$ cat src/rtl/g2b_bram_writer.sv
`default_nettype none
// ============================================================================
//  Module      : g2b_bram_writer
//  Description : Writes a 256-bit ready/valid beat stream (from the GDDR6-to-
//                BRAM data processor) into consecutive BRAM lines. A command
//                (base address, line count) starts a transfer. Completion is
//                reported by a one-cycle done pulse and a written-line count.
//  Revision    : 1.0 - initial release
// ----------------------------------------------------------------------------
//  Ports
//    i_clk, i_reset            clock, asynchronous active-high reset
//    i_start                   command strobe (honoured only when idle)
//    i_base_addr, i_num_lines  command parameters, latched on accepted start
//    i_abort                   synchronous abort, no done pulse
//    o_busy, o_done            transfer status / one-cycle completion pulse
//    o_lines_written           beats written in the current or last transfer
//    i_data, i_valid, o_ready  input stream
//    o_bram_wr_en/addr/data    registered BRAM write port
// ============================================================================
module g2b_bram_writer #(
  parameter int DATA_WIDTH = 256,
  parameter int ADDR_WIDTH = 11,
  parameter int LEN_WIDTH  = 12
) (
  input  logic                  i_clk,
  input  logic                  i_reset,
  input  logic                  i_start,
  input  logic [ADDR_WIDTH-1:0] i_base_addr,
  input  logic [LEN_WIDTH-1:0]  i_num_lines,
  input  logic                  i_abort,
  output logic                  o_busy,
  output logic                  o_done,
  output logic [LEN_WIDTH-1:0]  o_lines_written,
  input  logic [DATA_WIDTH-1:0] i_data,
  input  logic                  i_valid,
  output logic                  o_ready,
  output logic                  o_bram_wr_en,
  output logic [ADDR_WIDTH-1:0] o_bram_wr_addr,
  output logic [DATA_WIDTH-1:0] o_bram_wr_data
);

  typedef enum logic [1:0] {
    S_IDLE  = 2'd0,
    S_WRITE = 2'd1,
    S_DONE  = 2'd2
  } state_t;

  state_t                r_state;
  state_t                w_state_next;
  logic [ADDR_WIDTH-1:0] r_addr;
  logic [LEN_WIDTH-1:0]  r_remaining;
  logic [LEN_WIDTH-1:0]  r_lines_written;
  logic                  r_wr_en;
  logic [ADDR_WIDTH-1:0] r_wr_addr;
  logic [DATA_WIDTH-1:0] r_wr_data;
  logic                  w_accept;
  logic                  w_start_ok;

  assign w_accept   = (r_state == S_WRITE) && i_valid;
  assign w_start_ok = (r_state == S_IDLE) && i_start;

  // State register
  always_ff @(posedge i_clk or posedge i_reset) begin
    if (i_reset) begin
      r_state <= S_IDLE;
    end else begin
      r_state <= w_state_next;
    end
  end

  // Next-state and status outputs
  always_comb begin
    w_state_next = r_state;
    o_ready      = 1'b0;
    o_busy       = 1'b0;
    o_done       = 1'b0;
    case (r_state)
      S_IDLE: begin
        if (i_start) begin
          w_state_next = (i_num_lines != '0) ? S_WRITE : S_DONE;
        end
      end
      S_WRITE: begin
        o_ready = 1'b1;
        o_busy  = 1'b1;
        // Abort outranks completion; a beat taken this cycle is still written.
        if (i_abort) begin
          w_state_next = S_IDLE;
        end else if (w_accept && (r_remaining == LEN_WIDTH'(1))) begin
          w_state_next = S_DONE;
        end
      end
      S_DONE: begin
        o_busy       = 1'b1;
        o_done       = !i_abort;
        w_state_next = S_IDLE;
      end
      default: begin
        w_state_next = S_IDLE;
      end
    endcase
  end

  // Datapath: address/count tracking and registered BRAM write port
  always_ff @(posedge i_clk or posedge i_reset) begin
    if (i_reset) begin
      r_addr          <= '0;
      r_remaining     <= '0;
      r_lines_written <= '0;
      r_wr_en         <= 1'b0;
      r_wr_addr       <= '0;
      r_wr_data       <= '0;
    end else begin
      r_wr_en <= w_accept;
      if (w_start_ok) begin
        r_addr          <= i_base_addr;
        r_remaining     <= i_num_lines;
        r_lines_written <= '0;
      end
      if (w_accept) begin
        r_wr_addr       <= r_addr;
        r_wr_data       <= i_data;
        // Natural overflow gives the modulo-2^ADDR_WIDTH wrap.
        r_addr          <= r_addr + ADDR_WIDTH'(1);
        r_remaining     <= r_remaining - LEN_WIDTH'(1);
        r_lines_written <= r_lines_written + LEN_WIDTH'(1);
      end
    end
  end

  assign o_lines_written = r_lines_written;
  assign o_bram_wr_en    = r_wr_en;
  assign o_bram_wr_addr  = r_wr_addr;
  assign o_bram_wr_data  = r_wr_data;

endmodule
`default_nettype wire

$ cat config.mk
export PLATFORM = ihp-sg13g2
export DESIGN_NAME = g2b_bram_writer
export DESIGN_NICKNAME = d
export VERILOG_FILES = /design/src/rtl/g2b_bram_writer.sv
export SDC_FILE = /design/constraint.sdc
export NUM_CORES = 1
export LEC_CHECK = 0
export BUFFER_PORTS_ARGS = -buffer_cell sg13g2_buf_2
export CAP_MARGIN = 15
export CORE_AREA = 25 25 338 341
export DETAILED_ROUTE_END_ITERATION = 12
export DIE_AREA = 0 0 363 366
export SLEW_MARGIN = 25
export SYNTH_ARGS = -nofsm -noshare
export SYNTH_HDL_FRONTEND = slang
export SYNTH_SLANG_ARGS = --single-unit
$ cat constraint.sdc
create_clock -name i_clk -period 12 [get_ports i_clk]
set_input_delay 2.4 -clock i_clk [delete_from_list [all_inputs] [get_ports i_clk]]
set_output_delay 2.4 -clock i_clk [all_outputs]
set_load 0.02 [all_outputs]
==> results of run 1 <==
==> kinds of logic after synthesis <==
family                 count (synthesis)
AO/OA/AOI/OAI                         78
XOR/XNOR                               4
buffers and inverters                 82
flip-flops                           305
multiplexers                         262
AND/OR/NAND/NOR                      117
==> critical path: cells and delay by family <==
kind	cells	cell delay, ps
buffers and inverters	13	2530
multiplexers	1	210
AND/OR/NAND/NOR	1	130
==> placed cells by master, fill, tap and decap left out, types with 16 or more instances in the layout <==
master    synthesis  layout
dfrbpq_1        305     305
buf_16            0      50
o21ai_1          40      40
inv_1            26      27
buf_1             7     104
nor3_1           16      16
nand2_1          16      16
nor2_1           30      30
buf_2            45     566
mux2_1          262     262
==> sequential cells by signal, indices dropped and copies added, names as in the netlist <==
register / count
r_remaining: 12
r_state: 2
r_addr: 11
o_bram_wr_en: 1
o_lines_written: 12
o_bram_wr_addr: 11
o_bram_wr_data: 256
==> area by class of cell <==
class	instances	area [µm²]	share of cell area
Timing Repair Buffer	670	5890	0.1967
Inverter	26	141.5	0.004726
Multi-Input combinational cell	461	6699	0.2237
Clock inverter	1	5.443	0.0001818
Sequential cell	305	14940	0.4990
Clock buffer	50	2268	0.07574
==> where the power goes <==
part | switching, µW | total (µW) | internal (µW)
logic | 345 | 634 | 289
clock network | 308 | 918 | 606
registers | 104 | 1800 | 1690
total | 757 | 3350 | 2590
==> through the flow <==
step	total power, µW	instance area (µm²)
floorplan	2147	22300
global placement	2442	27670
detailed placement	2449	27670
CTS	3371	29940
global route	3462	29940
finish	3350	29940
==> routing by layer <==
metal,vias to the layer above,track usage,part of all wire
Metal2,4341,0.1358,0.47
Metal3,127,0.1184,0.52
Metal4,6,0,0.010
Metal5,-,0,0.00021
Metal1,4592,-,-
==> final timing paths <==
path / to / depth (start not counted) / start
hold / removal: o_bram_wr_addr[2] / 2 / o_bram_wr_addr[2]
max in group asynchronous: o_bram_wr_data[238] / 8 / i_reset
hold reg to reg: o_bram_wr_addr[2] / 2 / o_bram_wr_addr[2]
min in group asynchronous: o_bram_wr_data[163] / 2 / i_reset
setup reg to reg: o_bram_wr_data[29] / 14 / r_state[1]
setup / recovery: o_bram_wr_data[29] / 15 / i_valid
==> impl_metrics.json, run 1 <==
{
  "synth_comb_area_leader": "multiplexers",
  "hold_path.class": "flip-flop to flip-flop",
  "utilization": 0.3054,
  "yosysMostFrequentCell": "dfrbpq_1",
  "synth-seq-cells": 305,
  "setup.worst_path.start_class": "input pin",
  "wl_per_cell_um": 43.93,
  "relSlewSlack": 0.8598,
  "syn_to_final_growth_pct": 34.29,
  "die_w_um": 363,
  "wl_metal4_um": 685,
  "initial_core_util": 0.2275,
  "rsz0062_at_grt": "false",
  "cts_sinks": 305,
  "ys_seq_area_frac": 0.6701,
  "n_tap_cell": 0,
  "ant_nets": 0,
  "setup_violations": 0,
  "cts_root_buf": "buf_16",
  "io_buffers": 566,
  "layout.nets": 1796,
  "min_period_over_period": 0.4259,
  "worstMarginPinSlew_ps": 351.5,
  "power.density_nw_per_um2": 111.9,
  "grt_overflow": 0,
  "hpwl_um": 56420,
  "hold_buffers": 0,
  "fin_crit_ps": 5111,
  "path_clk_slew_ps": 20,
  "layout.cells.non_filler": 1513,
  "drv_cap": 0,
  "drive_gt1_frac": 0.4091,
  "crit_path_end_kind": "flip-flop",
  "p_leak_uw": 4.503,
  "route.metal3.wl_um": 34590,
  "vias": 9066,
  "skew_ps": 14.09,
  "synth_top_cell_area_share": 0.6701,
  "drv_fanout": 0,
  "grt_pass1_vias": 10070,
  "grt_antenna_before_repair": 0,
  "synth_area_um2": 22300,
  "fin_ws_ps": 6889,
  "fillers": 6237,
  "synth-simple-area-share": 0.04801,
  "grt_pass1_wl_um": 91580,
  "cts_tree": "built",
  "gp_congestion": 0.6792,
  "synth-compound-area-share": 0.03661,
  "cts_setup_buffers": 0,
  "core_um2": 98040,
  "synth_area_leader_cell": "dfrbpq_1",
  "rows": 83,
  "slowest_stage": "buf_1",
  "clk_latency_ps": 280,
  "yosys_warnings": 1,
  "slowest_delay_ps": 240,
  "antenna_cells": 0,
  "ir_worst_vdd_v": 0.0009565,
  "grt_use_total": 0.06327,
  "cts_buffer_depth": 3,
  "post_cts_resized": 0,
  "viasPerCell": 5.992,
  "die_h_um": 366,
  "synthMuxAreaShare": 0.2132,
  "wirelength_um": 66460,
  "cp_max_fo": 8,
  "yosysUniqueCellTypes": 30,
  "worstPathRequired_ps": 12150,
  "timing.fmax_ghz": 0.1956,
  "drv_slew": 0,
  "wl_metal2_um": 31180,
  "synth_common_cells": "dfrbpq_1, mux2_1, buf_2",
  "holdWs_ps": 283.5,
  "path_cells": "buf_2 > nand3b_1 > buf_1 > buf_1 > buf_1 > buf_1 > buf_1 > buf_1 > buf_1 > buf_1 > buf_1 > buf_1 > buf_1 > buf_1 > mux2_1",
  "worstSetupPathType": "input pin to flip-flop",
  "grt_max_degree": 9,
  "ff2ff_setup_slack_ps": 8820,
  "place_inst": 1462,
  "die-area_um2": 132900,
  "synth_cells": 848,
  "syn-num-nets": 1132,
  "worstPathArrival_ps": 5260,
  "cts_buffers": 48,
  "htree_levels": 3,
  "drtIter0Drc": 467,
  "syn_avg_cell_area_um2": 26.30,
  "synth_ff_type": "dfrbpq_1",
  "tns_ps": 0,
  "outcome": "complete, no violations",
  "drt_pass1_iterations": 4,
  "dp_slack_ps": 6560,
  "yosys-top-cells-area": "dfrbpq_1, mux2_1, buf_2, o21ai_1, nor2_1",
  "crit_top_cell": "buf_1",
  "synth-xor-area-share": 0.002604,
  "hold_viol": 0,
  "io-pin-count": 567,
  "drc": 0
}
Note: power is estimated with default switching activity, not from simulation.
==> inputs of run 2 (changes only) <==
==> constraint.sdc (replaced) <==
create_clock -name i_clk -period 5.32 [get_ports i_clk]
set_input_delay 1.064 -clock i_clk [delete_from_list [all_inputs] [get_ports i_clk]]
set_output_delay 1.064 -clock i_clk [all_outputs]
set_load 0.02 [all_outputs]
==> run 2 against run 1 <==
Against the previous run:
- via count fell by 0.54%
- die area did not move
- power rose by 130%
- final cell count rose by 0.40%
- sequential share of layout area fell by 0.075 points
- wire length fell by 1.1%
- critical path type unchanged
- largest cell class unchanged
==> impl_metrics.json, run 2 (same netlist as run 1, synthesis figures left out) <==
{
  "outcome": "complete, no violations",
  "ff2ff_setup_slack_ps": 3060,
  "die_w_um": 363,
  "fin_crit_ps": 2853,
  "grt_antenna_before_repair": 0,
  "ant_nets": 0,
  "path_cells": "buf_2 > nand3b_1 > buf_1 > buf_1 > buf_1 > buf_1 > buf_1 > buf_1 > buf_1 > mux2_1",
  "drv_cap": 0,
  "hold_viol": 0,
  "largest_register_ffs": 256,
  "slowest_stage": "buf_1",
  "grt_max_degree": 9,
  "clkPwrFrac": 0.274,
  "antenna_cells": 0,
  "cts_tree": "built",
  "p_leak_uw": 4.494,
  "timing.fmax_ghz": 0.3505,
  "p_int_uw": 5840,
  "cp_max_fo": 8,
  "mostFrequentLayoutCells": "buf_2, dfrbpq_1, mux2_1",
  "die-area_um2": 132900,
  "htree_levels": 3,
  "hold_path.class": "flip-flop to flip-flop",
  "drv_fanout": 0,
  "grt_pass1_wl_um": 89270,
  "path_clk_slew_ps": 30,
  "layout.nets": 1802,
  "wirelength_um": 65700,
  "crit_path_end_kind": "flip-flop",
  "swShare": 0.2257,
  "relSlewSlack": 0.8628,
  "multi_input_area_um2": 6699,
  "hold_buffers": 0,
  "wl_per_cell_um": 43.25,
  "cts_sinks": 305,
  "gp_congestion": 0.6660,
  "post_cts_resized": 0,
  "syn_to_final_growth_pct": 34.49,
  "grt_pass1_vias": 9971,
  "worstMarginPinSlew_ps": 344.1,
  "viasPerCell": 5.936,
  "setup.worst_path.start_class": "input pin",
  "drive_gt1_frac": 0.4082,
  "drtIter0Drc": 380,
  "ir_worst_vdd_v": 0.002958,
  "io_buffers": 566,
  "crit_top_cell": "buf_1",
  "utilization": 0.3059,
  "power_switching_uw": 1703,
  "die_h_um": 366,
  "grt_use_total": 0.06199,
  "cts_root_buf": "buf_16",
  "fillers": 6233,
  "slowest_delay_ps": 260,
  "drc": 0,
  "initial_core_util": 0.2275,
  "p_total_uw": 7547,
  "drv_slew": 0,
  "cts_setup_buffers": 0,
  "min_period_over_period": 0.5363,
  "worstPathArrival_ps": 3020,
  "setup_violations": 0,
  "power_frac_seq": 0.537,
  "power.density_nw_per_um2": 251.7,
  "tns_ps": 0,
  "drt_pass1_iterations": 5,
  "p_comb_frac": 0.188,
  "worstSetupPathType": "input pin to flip-flop",
  "io-pin-count": 567,
  "cts_buffer_depth": 3,
  "cts_buffers": 48,
  "worstPathRequired_ps": 5480,
  "hpwl_um": 55260,
  "n_tap_cell": 0,
  "grt_overflow": 0,
  "rsz0062_at_grt": "false",
  "final-seq-area_um2": 14940,
  "core_um2": 98040,
  "final_common_cell": "buf_2",
  "clk_latency_ps": 280,
  "skew_ps": 11.16,
  "rows": 83,
  "vias": 9017
}
-- run 2: final timing paths --
| check | from | depth (start not counted) | to |
|---|---|---|---|
| worst max-delay path | i_valid | 10 | o_bram_wr_data[110] |
| min in group asynchronous | i_reset | 3 | o_bram_wr_data[124] |
| worst min-delay path | o_bram_wr_addr[2] | 2 | o_bram_wr_addr[2] |
| worst max register to register | r_state[1] | 9 | o_bram_wr_data[110] |
| worst min register to register | o_bram_wr_addr[2] | 2 | o_bram_wr_addr[2] |
| max in group asynchronous | i_reset | 6 | o_bram_wr_data[246] |
-- run 2: layout make-up --
class	count	area share
flip-flops and latches	305	0.4982
multi-input cells	461	0.2234
repair buffers	676	0.1978
clock buffers	50	0.07562
inverters	26	0.004779
clock inverters	1	0.0001815
-- run 2: per-stage QoR --
stage | instances | hold WS, ps | worst slack (ps) | instance area (µm²)
2_1_floorplan | 848 | 290.5 | 1451 | 22300
3_3_place_gp | 1468 | 274.8 | 2115 | 27720
3_5_place_dp | 1468 | 277.4 | 2062 | 27720
4_1_cts | 1519 | 284.0 | 2419 | 29990
5_1_grt | 1519 | 294.8 | 2196 | 29990
6_report | 1519 | 278.7 | 2467 | 29990
-- run 2: power by group through the flow --
stage               Clock, µW  Combinational [µW]  Sequential (µW)
floorplan                   0                 477             4330
global placement            0                1420             4080
detailed placement          0                1440             4080
CTS                      2090                1440             4060
global route             2180                1520             4100
finish                   2070                1420             4060
-- run 2: critical path, delay by kind of cell --
family	cells	cell delay (ps)
AND/OR/NAND/NOR	1	120
buffers and inverters	8	1610
multiplexers	1	200
-- run 2: routing by layer --
metal	wire [µm]	track usage	vias to the layer above
Metal3	33530	0.1142	107
Metal2	31530	0.1351	4305
Metal4	618	0.0002867	6
Metal5	22	0	-
Metal1	-	-	4599
